**config.mk**
```make
export PLATFORM = asap7
export DESIGN_NAME = switch_demux
export DESIGN_NICKNAME = d
export VERILOG_FILES = /design/src/rtl/noc_pkg.sv /design/src/rtl/sync_fifo.sv /design/src/rtl/switch_demux.sv
export SDC_FILE = /design/constraint.sdc
export NUM_CORES = 1
export LEC_CHECK = 0
export BUFFER_PORTS_ARGS = -buffer_cell BUFx2_ASAP7_75t_R
export CAP_MARGIN = 20
export CORE_MARGIN = 1
export CORE_UTILIZATION = 48
export CORNER = BC
export CTS_CLUSTER_SIZE = 14
export DETAILED_ROUTE_END_ITERATION = 6
export GPL_ROUTABILITY_DRIVEN = 0
export PLACE_DENSITY = 0.74
export RECOVER_POWER = 50
export SLEW_MARGIN = 20
export SYNTH_ARGS = -nofsm -noshare
export SYNTH_HDL_FRONTEND = slang
export SYNTH_SLANG_ARGS = --single-unit
```
**constraint.sdc**
```tcl
# times in ps, capacitances in fF
create_clock -name clk -period 260 [get_ports clk]
set_input_delay 26 -clock clk [delete_from_list [all_inputs] [get_ports clk]]
set_output_delay 26 -clock clk [all_outputs]
set_load 3 [all_outputs]
```
**src/rtl/noc_pkg.sv**
```systemverilog
// Shared NoC definitions: port count, port indices, destination mask type.
// Combinational helpers only; no state and no flow control.
package noc_pkg;
  localparam int NUM_PORTS = 4;
  localparam int PORT_A = 0;
  localparam int PORT_B = 1;
  localparam int PORT_C = 2;
  localparam int PORT_D = 3;

  typedef logic [NUM_PORTS-1:0] mask_t;

  // True when every port requested in need is present in got.
  function automatic logic mask_covers(input mask_t got, input mask_t need);
    return (got & need) == need;
  endfunction
endpackage

```
**src/rtl/sync_fifo.sv**
```systemverilog
// Generic synchronous FIFO; the head is readable combinationally in the cycle after the push.
// A push while full and a pop while empty are ignored; full is purely state-based.
module sync_fifo #(
  parameter int WIDTH = 8,
  parameter int DEPTH = 4,
  localparam int AW = $clog2(DEPTH),
  localparam int CW = AW + 1
) (
  input  logic             clk,
  input  logic             rst,
  input  logic             push,
  input  logic [WIDTH-1:0] push_data,
  input  logic             pop,
  output logic [WIDTH-1:0] pop_data,
  output logic             full,
  output logic             empty,
  output logic [CW-1:0]    count
);
  logic [WIDTH-1:0] mem [DEPTH];
  logic [AW-1:0]    wr_ptr;
  logic [AW-1:0]    rd_ptr;
  logic             push_ok;
  logic             pop_ok;

  assign full     = (count == CW'(DEPTH));
  assign empty    = (count == '0);
  assign push_ok  = push && !full;
  assign pop_ok   = pop && !empty;
  assign pop_data = mem[rd_ptr];

  // Storage is deliberately left unreset.
  always_ff @(posedge clk) begin
    if (push_ok) mem[wr_ptr] <= push_data;
  end

  // DEPTH is a power of two, so pointers wrap naturally.
  always_ff @(posedge clk) begin
    if (rst) begin
      wr_ptr <= '0;
      rd_ptr <= '0;
      count  <= '0;
    end else begin
      if (push_ok) wr_ptr <= wr_ptr + AW'(1);
      if (pop_ok)  rd_ptr <= rd_ptr + AW'(1);
      if (push_ok && !pop_ok)      count <= count + CW'(1);
      else if (pop_ok && !push_ok) count <= count - CW'(1);
    end
  end
endmodule

```
**src/rtl/switch_demux.sv**
```systemverilog
// 1:4 demux with per-word destination mask; head visible one cycle after push.
// Head-of-line blocking: a word pops only once every selected port has accepted it.
module switch_demux
  import noc_pkg::*;
#(
  parameter int DATA_WIDTH = 16,
  parameter int DEPTH      = 4,
  parameter int CNT_WIDTH  = 8
) (
  input  logic                                 clk,
  input  logic                                 rst,
  input  logic [DATA_WIDTH-1:0]                in_data,
  input  mask_t                                in_sel,
  input  logic                                 in_valid,
  output logic                                 in_ready,
  output logic [NUM_PORTS-1:0][DATA_WIDTH-1:0] out_data,
  output mask_t                                out_valid,
  input  mask_t                                out_ready,
  output logic [CNT_WIDTH-1:0]                 drop_count,
  output logic                                 busy
);
  typedef struct packed {
    logic [DATA_WIDTH-1:0] data;
    mask_t                 sel;
  } entry_t;

  entry_t                   wr_entry;
  entry_t                   head;
  logic                     fifo_full;
  logic                     fifo_empty;
  logic [$clog2(DEPTH):0]   fifo_count;
  logic                     rst_q;
  logic                     push;
  logic                     pop;
  logic                     head_vld;
  mask_t                    done;
  mask_t                    fire;
  logic [CNT_WIDTH-1:0]     drop_cnt;

  assign wr_entry = '{data: in_data, sel: in_sel};

  // rst_q holds off the producer for one extra cycle after reset.
  assign in_ready = !fifo_full && !rst && !rst_q;
  assign push     = in_valid && in_ready;
  assign head_vld = !fifo_empty && !rst;
  assign out_valid = head_vld ? (head.sel & ~done) : '0;
  assign fire     = out_valid & out_ready;
  assign pop      = head_vld && mask_covers(done | fire, head.sel);

  assign busy       = (fifo_count != '0) && !rst;
  assign drop_count = rst ? '0 : drop_cnt;

  always_comb begin
    for (int i = 0; i < NUM_PORTS; i++) out_data[i] = head.data;
  end

  sync_fifo #(
    .WIDTH ($bits(entry_t)),
    .DEPTH (DEPTH)
  ) u_fifo (
    .clk       (clk),
    .rst       (rst),
    .push      (push),
    .push_data (wr_entry),
    .pop       (pop),
    .pop_data  (head),
    .full      (fifo_full),
    .empty     (fifo_empty),
    .count     (fifo_count)
  );

  // A word with an empty mask pops on its first head cycle and is counted as dropped.
  always_ff @(posedge clk) begin
    rst_q <= rst;
    if (rst) begin
      done     <= '0;
      drop_cnt <= '0;
    end else begin
      done <= pop ? '0 : (done | fire);
      if (pop && head.sel == '0 && drop_cnt != '1)
        drop_cnt <= drop_cnt + CNT_WIDTH'(1);
    end
  end
endmodule

```
After elaboration in Yosys (flattened, before gate mapping) --
Memories as Yosys holds them, arrays and structs flattened. A register that Yosys moved wholly into a read port is not among the register bits. Index checks and enable logic that the tools add are counted.
Storage, ports and cells: register bits after elaboration 20, word-level logic and storage cells 51, memories kept 1, output and inout port bits 78, RAM bits 80
Operators by class: $add $sub $neg 5, bitwise operators 5, equal/unequal tests 3, muxes and demuxes 8, reduce and logical (&&, ||, !) cells 23
Memory list:
- u_fifo.mem | words 4, bits a word 20, rd ports 1, clocked after Yosys merged registers in 1, wr ports 1, RTL line sync_fifo.sv:19 | logic [WIDTH-1:0] mem [DEPTH];
Operator list (number):
- $and A4 B4 Y4 | 3
- $logic_and A1 B1 Y1 | 12
- $add A8 B1 Y8 const B | 1
- $mux W8 | 1
- $ne A8 B8 Y1 const B | 1
- $logic_not A1 Y1 | 6
- $mux W3 | 2
- $add A2 B1 Y2 const B | 2
- $eq A4 B4 Y1 | 1
- $logic_not A4 Y1 | 1
- $mux W2 | 2
- $mux W4 | 1
- $not A4 Y4 | 1
- $or A4 B4 Y4 | 1
- $add A3 B1 Y3 const B | 1
- $eq A3 B3 Y1 const B | 1
- $logic_not A3 Y1 | 1
- $reduce_bool A3 Y1 | 1
- $sub A3 B1 Y3 const B | 1
- $mux W1 | 2
- $reduce_bool A2 Y1 | 1
- $reduce_or A2 Y1 | 1

Longest topological paths before layout --
Gate-level depths: netlist of the first run.
depth after elaboration 13, mapped depth 13

Hierarchy --
A second synthesis of the first run with hierarchy kept.
Unflattened totals: cells, all modules 637, area total of the unflattened synthesis 76.603 sq um
By module, submodules not included:
- sync_fifo | instances 1, area an instance 61.848 sq um, cells an instance 492
- switch_demux | instances 1, area an instance 14.755 sq um, cells an instance 145

Worst setup path after synthesis of the first run --
Ideal clock, no wire load.
path type reg2reg, start reg with a tool-made name, end reg u_fifo.count[2], cell stages (with the launch flop) 14, data required time 244.8 ps, arrival 267.6 ps, path slack -22.8 ps, cells stage by stage DFFHQNx1 BUFx6f NAND2x1 OA211x2 AO21x2 AO221x1 BUFx3 OA21x2 BUFx6f FAx1 AND3x1 OAI21x1 NAND2x1 AO21x1
RTL lines:
- end signal, assigned | RTL line sync_fifo.sv:45 | if (push_ok && !pop_ok) count <= count + CW'(1);
- end signal, assigned | RTL line sync_fifo.sv:46 | else if (pop_ok && !push_ok) count <= count - CW'(1);
- end, declared | RTL line sync_fifo.sv:17 | output logic [CW-1:0] count

==> reports/qor.yml, run 1 <==
drt:
  first_iter_violations: 92
  wl_per_cell_um: 1.695
  drt_pass1_iterations: 4
  drtAntennaViolNets: 0
  vias: 4846
  m4_length_um: 137
  drc_errors: 0
  drt_wl_total_um: 1280
  wl_m2_um: 478
  via_per_inst: 6.419
  wl_m3_um: 617
worst_hold_path:
  holdCritStartpoint: "out_ready[2]"
  worst_hold_path_type: "in -> reg"
clocking:
  htree_levels: 3
  clockBufferDepth: 2
  path_clk_slew_ps: 21
  cts_root_buf: "BUFx4"
  cts_buffers: 9
  clock_latency_ps: 50
  tritoncts: "done"
  clock-sinks: 102
floorplanning:
  die_x_um: 14.18
  die_height_um: 14.18
  dieArea_sq_um: 201.0
  start_util_pct: 49.30
  io_pins: 105
  placeableCoreArea_sq_um: 144.3
  placementRows: 44
synthesis:
  ys_seq_area_share_pct: 41.79
  synthArstFlopShare_pct: 0
  synth_area_leaders: "DFFHQNx1, AO21x1, NOR2x1"
  synth_common_cells: "DFFHQNx1, AO21x1, NOR2x1, BUFx2, INVx1"
  yosysUniqueCellTypes: 30
  synth_cells: 575
  synth_area_sq_um: 71.17
  synth_most_common_cell: "DFFHQNx1"
  synth_flop_cell: "DFFHQNx1"
  ys_warn_count: 1
  syn_avg_cell_area_sq_um: 0.1238
  synth_top_area_share_pct: 41.79
  synth.ff_latch_count: 102
  syn_nets: 603
  yosys.area.top_type: "DFFHQNx1"
worst_setup_path:
  path_class: "reg -> reg"
  worst-path-max-fanout: 6
  worstPathCellList: "BUFx3 -> NAND2x1 -> OA211x2 -> AO21x2 -> OA211x2 -> OA21x2 -> FAx1 -> AND3x1 -> OAI21x1 -> AND4x1 -> AO21x1"
  cp-start-kind: "flop"
  cp-end-kind: "flop"
  worst_ep_required_time_ps: 309
  crit_top_cell: "OA211x2"
  cpMaxStageDelayCell: "DFFHQNx2"
  crit_path_max_incr_delay_ps: 54
  ff2ff_setup_slack_ps: 0.2
  critPathArrivalTime_ps: 309
sta:
  whs_ps: 2.785
  finalWorstSetupSlack_ps: 0.2356
  skew_ps: 3.460
  tightest_slew_ps: 87.35
  max_slew_margin_pct: 72.70
  hold_viol_final: 0
  max_freq_mhz: 3850
  setup_viol: 0
  min_period_ps: 259.8
  fin_crit_sh_pct: 99.91
  rsz0062_at_grt: "yes"
  slew_violations: 0
global_route:
  track_usage_pct: 8.112
  grt_pass1_vias: 4790
  grt_max_degree: 43
  grt_pass1_wl_um: 2111
  grt_overflow: 0
placement:
  pre_cts_slack_ps: -7.604
  port_buffers: 104
  place_hpwl_um: 912.5
  placedInstanceArea_sq_um: 77.52
flow_run:
  max_cap_viol_count: 0
finish:
  fillers: 753
  seq_area_sq_um: 29.76
  multi_input_area_sq_um: 33.67
  fin_nets: 691
  design_area_sq_um: 81.56
  diodes: 0
  area_growth_pct: 14.61
  final_layout_size_suffix_gt1_share_pct: 36.73
power:
  p_leak_nw: 50.68
  ir_worst_vdd_mv: 6.188
  powerDensity_nw_per_um2: 30840
status:
  status: "completed"
==> critical path: cells and delay by family, from the launching register on <==
| family | cells | cell delay, ps |
|---|---|---|
| AOI/OAI and AO/OA | 6 | 121 |
| DFF | 1 | 54 |
| and+or+nand+nor | 3 | 45 |
| adders and majority gates | 1 | 20 |
| buffers and inverters | 1 | 18 |
==> final cells by class <==
| class | count | share of cell area, % |
|---|---|---|
| Timing Repair Buffer | 158 | 14.73 |
| Clock buffer | 11 | 1.949 |
| Sequential cell | 102 | 36.49 |
| Clock inverter | 4 | 0.3933 |
| Multi-Input combinational cell | 355 | 41.28 |
| Inverter | 37 | 2.020 |
| Tap cell | 88 | 3.146 |
==> flip-flops by register name (all words and copies together) (netlist names), named ones only <==
name,count
u_fifo.mem,80
drop_cnt,8
done,4
u_fifo.count,3
u_fifo.rd_ptr,2
u_fifo.wr_ptr,2
rst_q,1
==> cell usage in the layout, fill, tap and decap left out, types with 2 or more instances in the layout <==
master,count
AND2x2,12
AND3x1,19
AND4x1,2
AO21x1,100
AO21x2,2
AO221x1,2
AO32x1,2
AOI21x1,5
BUFx2,138
BUFx3,16
BUFx4,9
BUFx6f,3
DFFHQNx1,101
INVx1,35
INVx2,2
INVx3,3
NAND2x1,28
NAND3x1,2
NOR2x1,90
OA211x2,24
OA21x2,6
OAI21x1,23
OR2x2,21
OR3x1,5
OR4x1,2
OR5x1,3
XOR2x2,2
==> path summary, 6_finish.rpt <==
check / to / cells past startpoint
worst max-delay path: u_fifo.count[2] / 11
worst min register to register: done[2] / 1
worst max register to register: u_fifo.count[2] / 11
worst min-delay path: done[2] / 4
==> report_power, final <==
group          internal (mW)  total [mW]  switching, mW
Clock                  0.169       0.368          0.198
Sequential             0.851       0.974          0.123
Combinational          0.576        1.17          0.597
==> routing by layer <==
metal	vias up	share of wire [%]	track usage (%)
M3	254	48	16.35
M5	0	3.7	2.207
M2	2508	37	17.31
M4	61	11	3.646
M6	0	0	0
M1	2023	-	-
M7	-	0	0
==> metrics by stage <==
| stage | total power [mW] | setup TNS [ps] | instances | utilization, % |
|---|---|---|---|---|
| finish | 2.515 | 0 | 755 | 56.51 |
| CTS | 2.531 | 0 | 751 | 56.43 |
| floorplan | 1.989 | -16.96 | 575 | - |
| detailed placement | 2.170 | -7.604 | 710 | 53.71 |
| global route | 2.603 | -130.1 | 755 | 56.51 |
| global placement | 2.159 | -1.507 | 710 | 53.71 |
==> repair_timing <==
item	in CTS	in global routing
resized for setup	3	3
hold buffers	24	4
hold endpoints to repair	84	10
setup endpoints to repair	57	58
setup buffers	2	0
gates cloned	0	0
pin swaps	0	2
==> logic make-up after synthesis <==
family / Yosys count / share of synthesized area (%)
AND/OR/NAND/NOR: 186 / 23.38
AO/OA/AOI/OAI: 164 / 22.68
buffers and inverters: 118 / 10.94
flip-flops: 102 / 41.79
XOR/XNOR: 4 / 0.9219
adder cells (fa/ha/maj): 1 / 0.2868
Power figures use the tool's default switching activity.
==> inputs of run 2 (changes only) <==
--- a/config.mk
+++ b/config.mk
@@ -15,2 +15,3 @@
 export GPL_ROUTABILITY_DRIVEN = 0
+export GPL_TIMING_DRIVEN = 0
 export PLACE_DENSITY = 0.74
==> constraint.sdc (replaced) <==
# times in ps, capacitances in fF
create_clock -name clk -period 260 [get_ports clk]
set_input_delay 52 -clock clk [delete_from_list [all_inputs] [get_ports clk]]
set_output_delay 52 -clock clk [all_outputs]
set_load 3 [all_outputs]
==> run 2 against run 1 <==
The run now ends with setup timing unresolved. Combinational power grew 46%. Via count grew 7.5%. Fmax shrank 7.7%. Clock power grew 16%. Utilization grew 6.8 points. Power grew 24%. Hold slack gained 11 ps. Critical path depth shrank 3. Critical path type is now reg -> out. Critical endpoint is now out_data[21].
==> reports/qor.yml, run 2 (synthesis results as in run 1) <==
status:
  status: "complete, but fails checks"
  violations: "setup timing"
sta:
  fin_crit_sh_pct: 108.3  # +8.4 points
  whs_ps: 14.16  # +11.38 ps
  slew_violations: 0  # unchanged
  rsz0062_at_grt: "yes"
  setup_viol: 73  # +73
  tightest_slew_ps: 48.59  # -38.76 ps
  skew_ps: 3.991  # +0.5311 ps
  max_slew_margin_pct: 84.82  # +12 points
  hold_viol_final: 0  # unchanged
  max_freq_mhz: 3552  # -7.7%
  finalWorstSetupSlack_ps: -21.51  # -21.75 ps
  min_period_ps: 281.5  # +21.75 ps
clocking:
  clock_latency_ps: 51  # about the same
  clockBufferDepth: 2  # unchanged
  tritoncts: "done"
  path_clk_slew_ps: 24  # +2 ps
  cts_root_buf: "BUFx4"
  cts_buffers: 9  # unchanged
  htree_levels: 3  # unchanged
  clock-sinks: 102  # unchanged
global_route:
  grt_max_degree: 19  # -56%
  track_usage_pct: 9.413  # +1.3 points
  grt_overflow: 0  # unchanged
  grt_pass1_wl_um: 2413  # +14%
  grt_pass1_vias: 5079  # +6.0%
floorplanning:
  die_height_um: 14.18  # unchanged
  placeableCoreArea_sq_um: 144.3  # unchanged
  io_pins: 105  # unchanged
  dieArea_sq_um: 201.0  # unchanged
  placementRows: 44  # unchanged
  start_util_pct: 49.30  # unchanged
  die_x_um: 14.18  # unchanged
finish:
  final_cell_mix: "DFFHQNx1, BUFx2, NOR2x1"
  reg_top3: "u_fifo.mem: 80 flops, drop_cnt: 8 flops, done: 4 flops"
  final_common_cell: "DFFHQNx1"
  design_area_sq_um: 91.31  # +12%
  final_layout_size_suffix_gt1_share_pct: 44.63  # +7.9 points
  final_util_pct: 63.26  # +6.8 points
  fin_nets: 740  # +7.1%
  largest_reg_flops: 80  # unchanged
  diodes: 0  # unchanged
  area_growth_pct: 28.31
  top_register: "u_fifo.mem"
worst_hold_path:
  worst_hold_path_type: "in -> reg"
  hold_path_depth: 2  # -2
drt:
  via_per_inst: 6.473  # +0.85%
  drt_pass1_iterations: 3  # -1
  wl_per_cell_um: 1.868  # +10%
  drt_wl_total_um: 1504  # +18%
  vias: 5211  # +7.5%
  drtAntennaViolNets: 0  # unchanged
  first_iter_violations: 92  # unchanged
  drc_errors: 0  # unchanged
placement:
  place_hpwl_um: 1070  # +17%
  placedInstanceArea_sq_um: 81.41  # +5.0%
  pre_cts_slack_ps: -33.42  # -25.82 ps
  port_buffers: 104  # unchanged
worst_setup_path:
  cp-end-kind: "output pin"
  worst_ep_required_time_ps: 208  # -101 ps
  worst-path-max-fanout: 6  # unchanged
  path_class: "reg -> out"
  critPathArrivalTime_ps: 230  # -79 ps
  rr_worst_depth: 12  # +1
  cp-start-kind: "flop"
power:
  powerDensity_nw_per_um2: 34140  # +11%
  p_leak_nw: 62.72  # +24%
  ir_worst_vdd_mv: 9.336  # +51%
  power_mw: 3.118  # +24%
flow_run:
  max_cap_viol_count: 0  # unchanged
[run 2: cell types whose count changed in the layout (fill, tap and decap cells not counted), sizes merged]
cell,delta
BUF,+49
CKINVDC,+1
[run 2: final cells by class]
cell class / instances / area, sq um
flip-flops and latches: 102 / 29.76
repair buffers: 129 / 13.33
clock inverters: 5 / 0.7290
well taps: 88 / 2.566
fillers: 739 / 53.03
clock buffers: 11 / 1.793
inverters: 37 / 1.677
multi-input cells: 355 / 34.34
plain buffers: 78 / 7.130
[run 2: critical path, cell delays in order (launching register included)]
cell and delay [ps]:
DFFHQNx2 48, BUFx6f 17, BUFx12f 14, BUFx12f 15, NAND2x2 5, OA211x2 25, AO21x2 23, BUFx3 15
BUFx6f 12
[run 2: metal layers]
layer  part of all wire, %  GRT usage, %  wire [um]
M2                      37         20.15        559
M3                      50         19.72        759
M4                     9.0         3.505        135
M5                     3.3         2.207         49
M6                       0             0          0
M7                       0             0          0
[run 2: final timing paths]
| check | startpoint | to | slack [ps] |
|---|---|---|---|
| max | flop | out_data[21] | -22 |
| min | rst | rst_q | 14 |
| max reg2reg | flop | u_fifo.count[2] | -8 |
| min reg2reg | done[2] | done[2] | 39 |
[run 2: per-stage QoR]
step / setup TNS (ps) / std cells
finish: -1132 / 805
global route: -1600 / 805
CTS: -1005 / 798
detailed placement: -664.4 / 767
global placement: -557.9 / 767
floorplan: -16.96 / 575
[run 2: where the power goes]
| group | total (mW) | internal [mW] | switching [mW] |
|---|---|---|---|
| combinational | 1.71 | 1.01 | 0.696 |
| clock | 0.426 | 0.202 | 0.224 |
| sequential | 0.984 | 0.851 | 0.133 |
| total | 3.12 | 2.07 | 1.05 |
[run 2: what timing repair did]
action | CTS | global route
hold endpoints to repair | 0 | 1
hold buffers | 0 | 1
endpoints found under the setup margin | 72 | 73
gates cloned | 1 | 0
setup buffers | 17 | 6
pin swaps | 12 | 12
gates resized for setup | 176 | 15
==> inputs of run 3 (changes only) <==
Settings changed: ABC_AREA set to 1, PLACE_DENSITY 0.74 to 0.73.
==> run 3 against run 2 <==
The flow still finishes with violations (setup timing). Utilization is 0.39 points higher. Area after synthesis increased by 0.84%. First-iteration DRC count rose by 7.6%. Count of clock-buffer cells in the layout rose by 4. Clock power decreased by 22%. Cell area is 0.62% higher. Sequential power shrank 25%.
==> reports/qor.yml, run 3 <==
synthesis:
  synth_cells: 566  # -1.6%
  synth_most_common_cell: "NAND2x1"
  syn_avg_cell_area_sq_um: 0.1268  # +2.4%
  synth_flop_cell: "DFFHQNx1"
  synth_common_cells: "NAND2x1, DFFHQNx1, OA21x2, BUFx2, AO21x1"
  synthArstFlopShare_pct: 0  # unchanged
  syn_nets: 594  # -1.5%
  synth_area_leaders: "DFFHQNx1, NAND2x1, OA21x2"
  synth_top_area_share_pct: 41.45  # -0.35 points
  ys_seq_area_share_pct: 41.45  # -0.35 points
  synth_area_sq_um: 71.76  # +0.84%
  ys_warn_count: 1  # unchanged
  yosys.area.top_type: "DFFHQNx1"
  yosysUniqueCellTypes: 28  # -6.7%
  synth.ff_latch_count: 102  # unchanged
sta:
  whs_ps: 7.005  # -7.158 ps
  hold_viol_final: 0  # unchanged
  min_period_ps: 276.3  # -5.175 ps
  finalWorstSetupSlack_ps: -16.34  # +5.175 ps
  max_freq_mhz: 3619  # +1.9%
  slew_violations: 0  # unchanged
  skew_ps: 2.947  # -1.044 ps
  fin_crit_sh_pct: 106.3  # -2.0 points
  rsz0062_at_grt: "yes"
  setup_viol: 66  # -9.6%
  max_slew_margin_pct: 84.74  # about the same
  tightest_slew_ps: 48.84  # +0.2564 ps
placement:
  port_buffers: 104  # unchanged
  place_inst: 758  # -1.2%
  pre_cts_slack_ps: -34.51  # -1.087 ps
  place_hpwl_um: 1029  # -3.9%
  placedInstanceArea_sq_um: 82.03  # +0.75%
drt:
  drc_errors: 0  # unchanged
  first_iter_violations: 99  # +7.6%
  drt_wl_total_um: 1487  # -1.1%
  vias: 5221  # +0.19%
  wl_per_cell_um: 1.854  # -0.76%
  drtAntennaViolNets: 0  # unchanged
  via_per_inst: 6.510  # +0.57%
  drt_pass1_iterations: 3  # unchanged
clocking:
  tritoncts: "done"
  cts_buffers: 9  # unchanged
  htree_levels: 3  # unchanged
  path_clk_slew_ps: 21  # -3 ps
  holdBufCountCts: 0  # unchanged
  clockBufferDepth: 2  # unchanged
  clock-sinks: 102  # unchanged
  clock_latency_ps: 49  # -2 ps
  cts_root_buf: "BUFx4"
flow_run:
  max_cap_viol_count: 0  # unchanged
power:
  ir_worst_vdd_mv: 4.892  # -48%
  power_mw: 1.714  # -45%
  p_leak_nw: 68.51  # +9.2%
  powerDensity_nw_per_um2: 18650  # -45%
finish:
  final_layout_size_suffix_gt1_share_pct: 47.20  # +2.6 points
  final_common_cell: "NAND2x1"
  fin_nets: 738  # -0.27%
  diodes: 0  # unchanged
  reg_top3: "u_fifo.mem: 80 flops, drop_cnt: 8 flops, done: 4 flops"
  area_growth_pct: 28.04
  design_area_sq_um: 91.88  # +0.62%
  final_cells: 802  # -0.37%
  largest_reg_flops: 80  # unchanged
  top_register: "u_fifo.mem"
  final_cell_mix: "NAND2x1, DFFHQNx1, OA21x2"
worst_setup_path:
  rr_worst_depth: 15  # +3
  worst_ep_required_time_ps: 208  # about the same
  cp-end-kind: "output pin"
  cp-start-kind: "flop"
  worst-path-max-fanout: 10  # +4
  critPathArrivalTime_ps: 224  # -5 ps
  r2r-end: "u_fifo.count[2]"
  path_class: "reg -> out"
  ff2ff_setup_slack_ps: -13  # -6 ps
global_route:
  grt_overflow: 0  # unchanged
  grt_pass1_vias: 4923  # -3.1%
  track_usage_pct: 9.154  # -0.26 points
  grt_pass1_wl_um: 2305  # -4.5%
  grt_max_degree: 15  # -4
floorplanning:
  dieArea_sq_um: 202.4  # +0.72%
  io_pins: 105  # unchanged
  die_height_um: 14.23  # +0.36%
  start_util_pct: 49.72  # +0.41 points
  die_x_um: 14.23  # +0.36%
  placementRows: 44  # unchanged
  placeableCoreArea_sq_um: 144.3  # unchanged
worst_hold_path:
  holdCritStartpoint: "rst"
  min_to: "rst_q"
  worst_hold_path_type: "in -> reg"
  hold_path_depth: 1  # -1
status:
  violations: "setup timing"
  status: "complete, but fails checks"
run 3: how the worst max path moves through the flow:
stage,to,start,cells after the start
floorplan,u_fifo.count[2],u_fifo.count[1],13
global placement,u_fifo.count[2],rst,14
detailed placement,u_fifo.count[2],rst,14
CTS,out_data[58],flop,7
global route,out_data[57],flop,7
finish,out_data[41],flop,7
run 3: what timing repair did:
action | 4_1_cts | 5_1_grt
gates resized for setup | 127 | 89
setup endpoints to repair | 69 | 80
setup buffers | 19 | 9
cloned | 1 | 0
pin swaps | 19 | 16
run 3: final cells by class:
type | instances | area [sq um]
repair buffers | 133 | 14.10
multi-input cells | 358 | 34.70
flip-flops and latches | 102 | 29.77
well taps | 88 | 2.566
plain buffers | 79 | 7.742
clock buffers | 15 | 1.604
inverters | 27 | 1.400
fillers | 735 | 52.46
run 3: per-layer routing:
metal	vias to the layer above	GRT usage, %	wire length (um)	part of all wire (%)
M6	0	0	0	0
M7	-	0	0	0
M2	2803	19.55	574	39
M3	260	18.39	711	48
M1	2093	-	-	-
M5	0	3.911	69	4.6
M4	65	2.827	132	8.9
run 3: power breakdown:
group / internal, mW / switching, mW / total [mW]
Combinational: 0.382 / 0.259 / 0.641
Sequential: 0.694 / 0.0475 / 0.741
Clock: 0.142 / 0.190 / 0.332
run 3: critical path, stage by stage, from the launching register on:
cell,delay [ps]
DFFHQNx2,53
BUFx6f,21
BUFx12f,16
AO21x1,15
AO21x1,17
NAND2x1,15
BUFx2,16
BUFx2,16
run 3: kinds of logic after synthesis:
kind of cell	count (synthesis)	share of synthesized area, %
buf+inv	106	10.28
fa+ha+maj	1	0.2844
compound gates	181	25.56
flops	102	41.45
xor+xnor	2	0.4470
simple gates	174	21.98
run 3: per-stage QoR:
stage / utilization (%) / TNS [ps]
5_1_grt: 63.66 / -1268
2_1_floorplan: - / -0.5900
4_1_cts: 61.69 / -668.6
6_report: 63.66 / -676.0
3_3_place_gp: 56.83 / -42.83
3_5_place_dp: 56.83 / -50.23
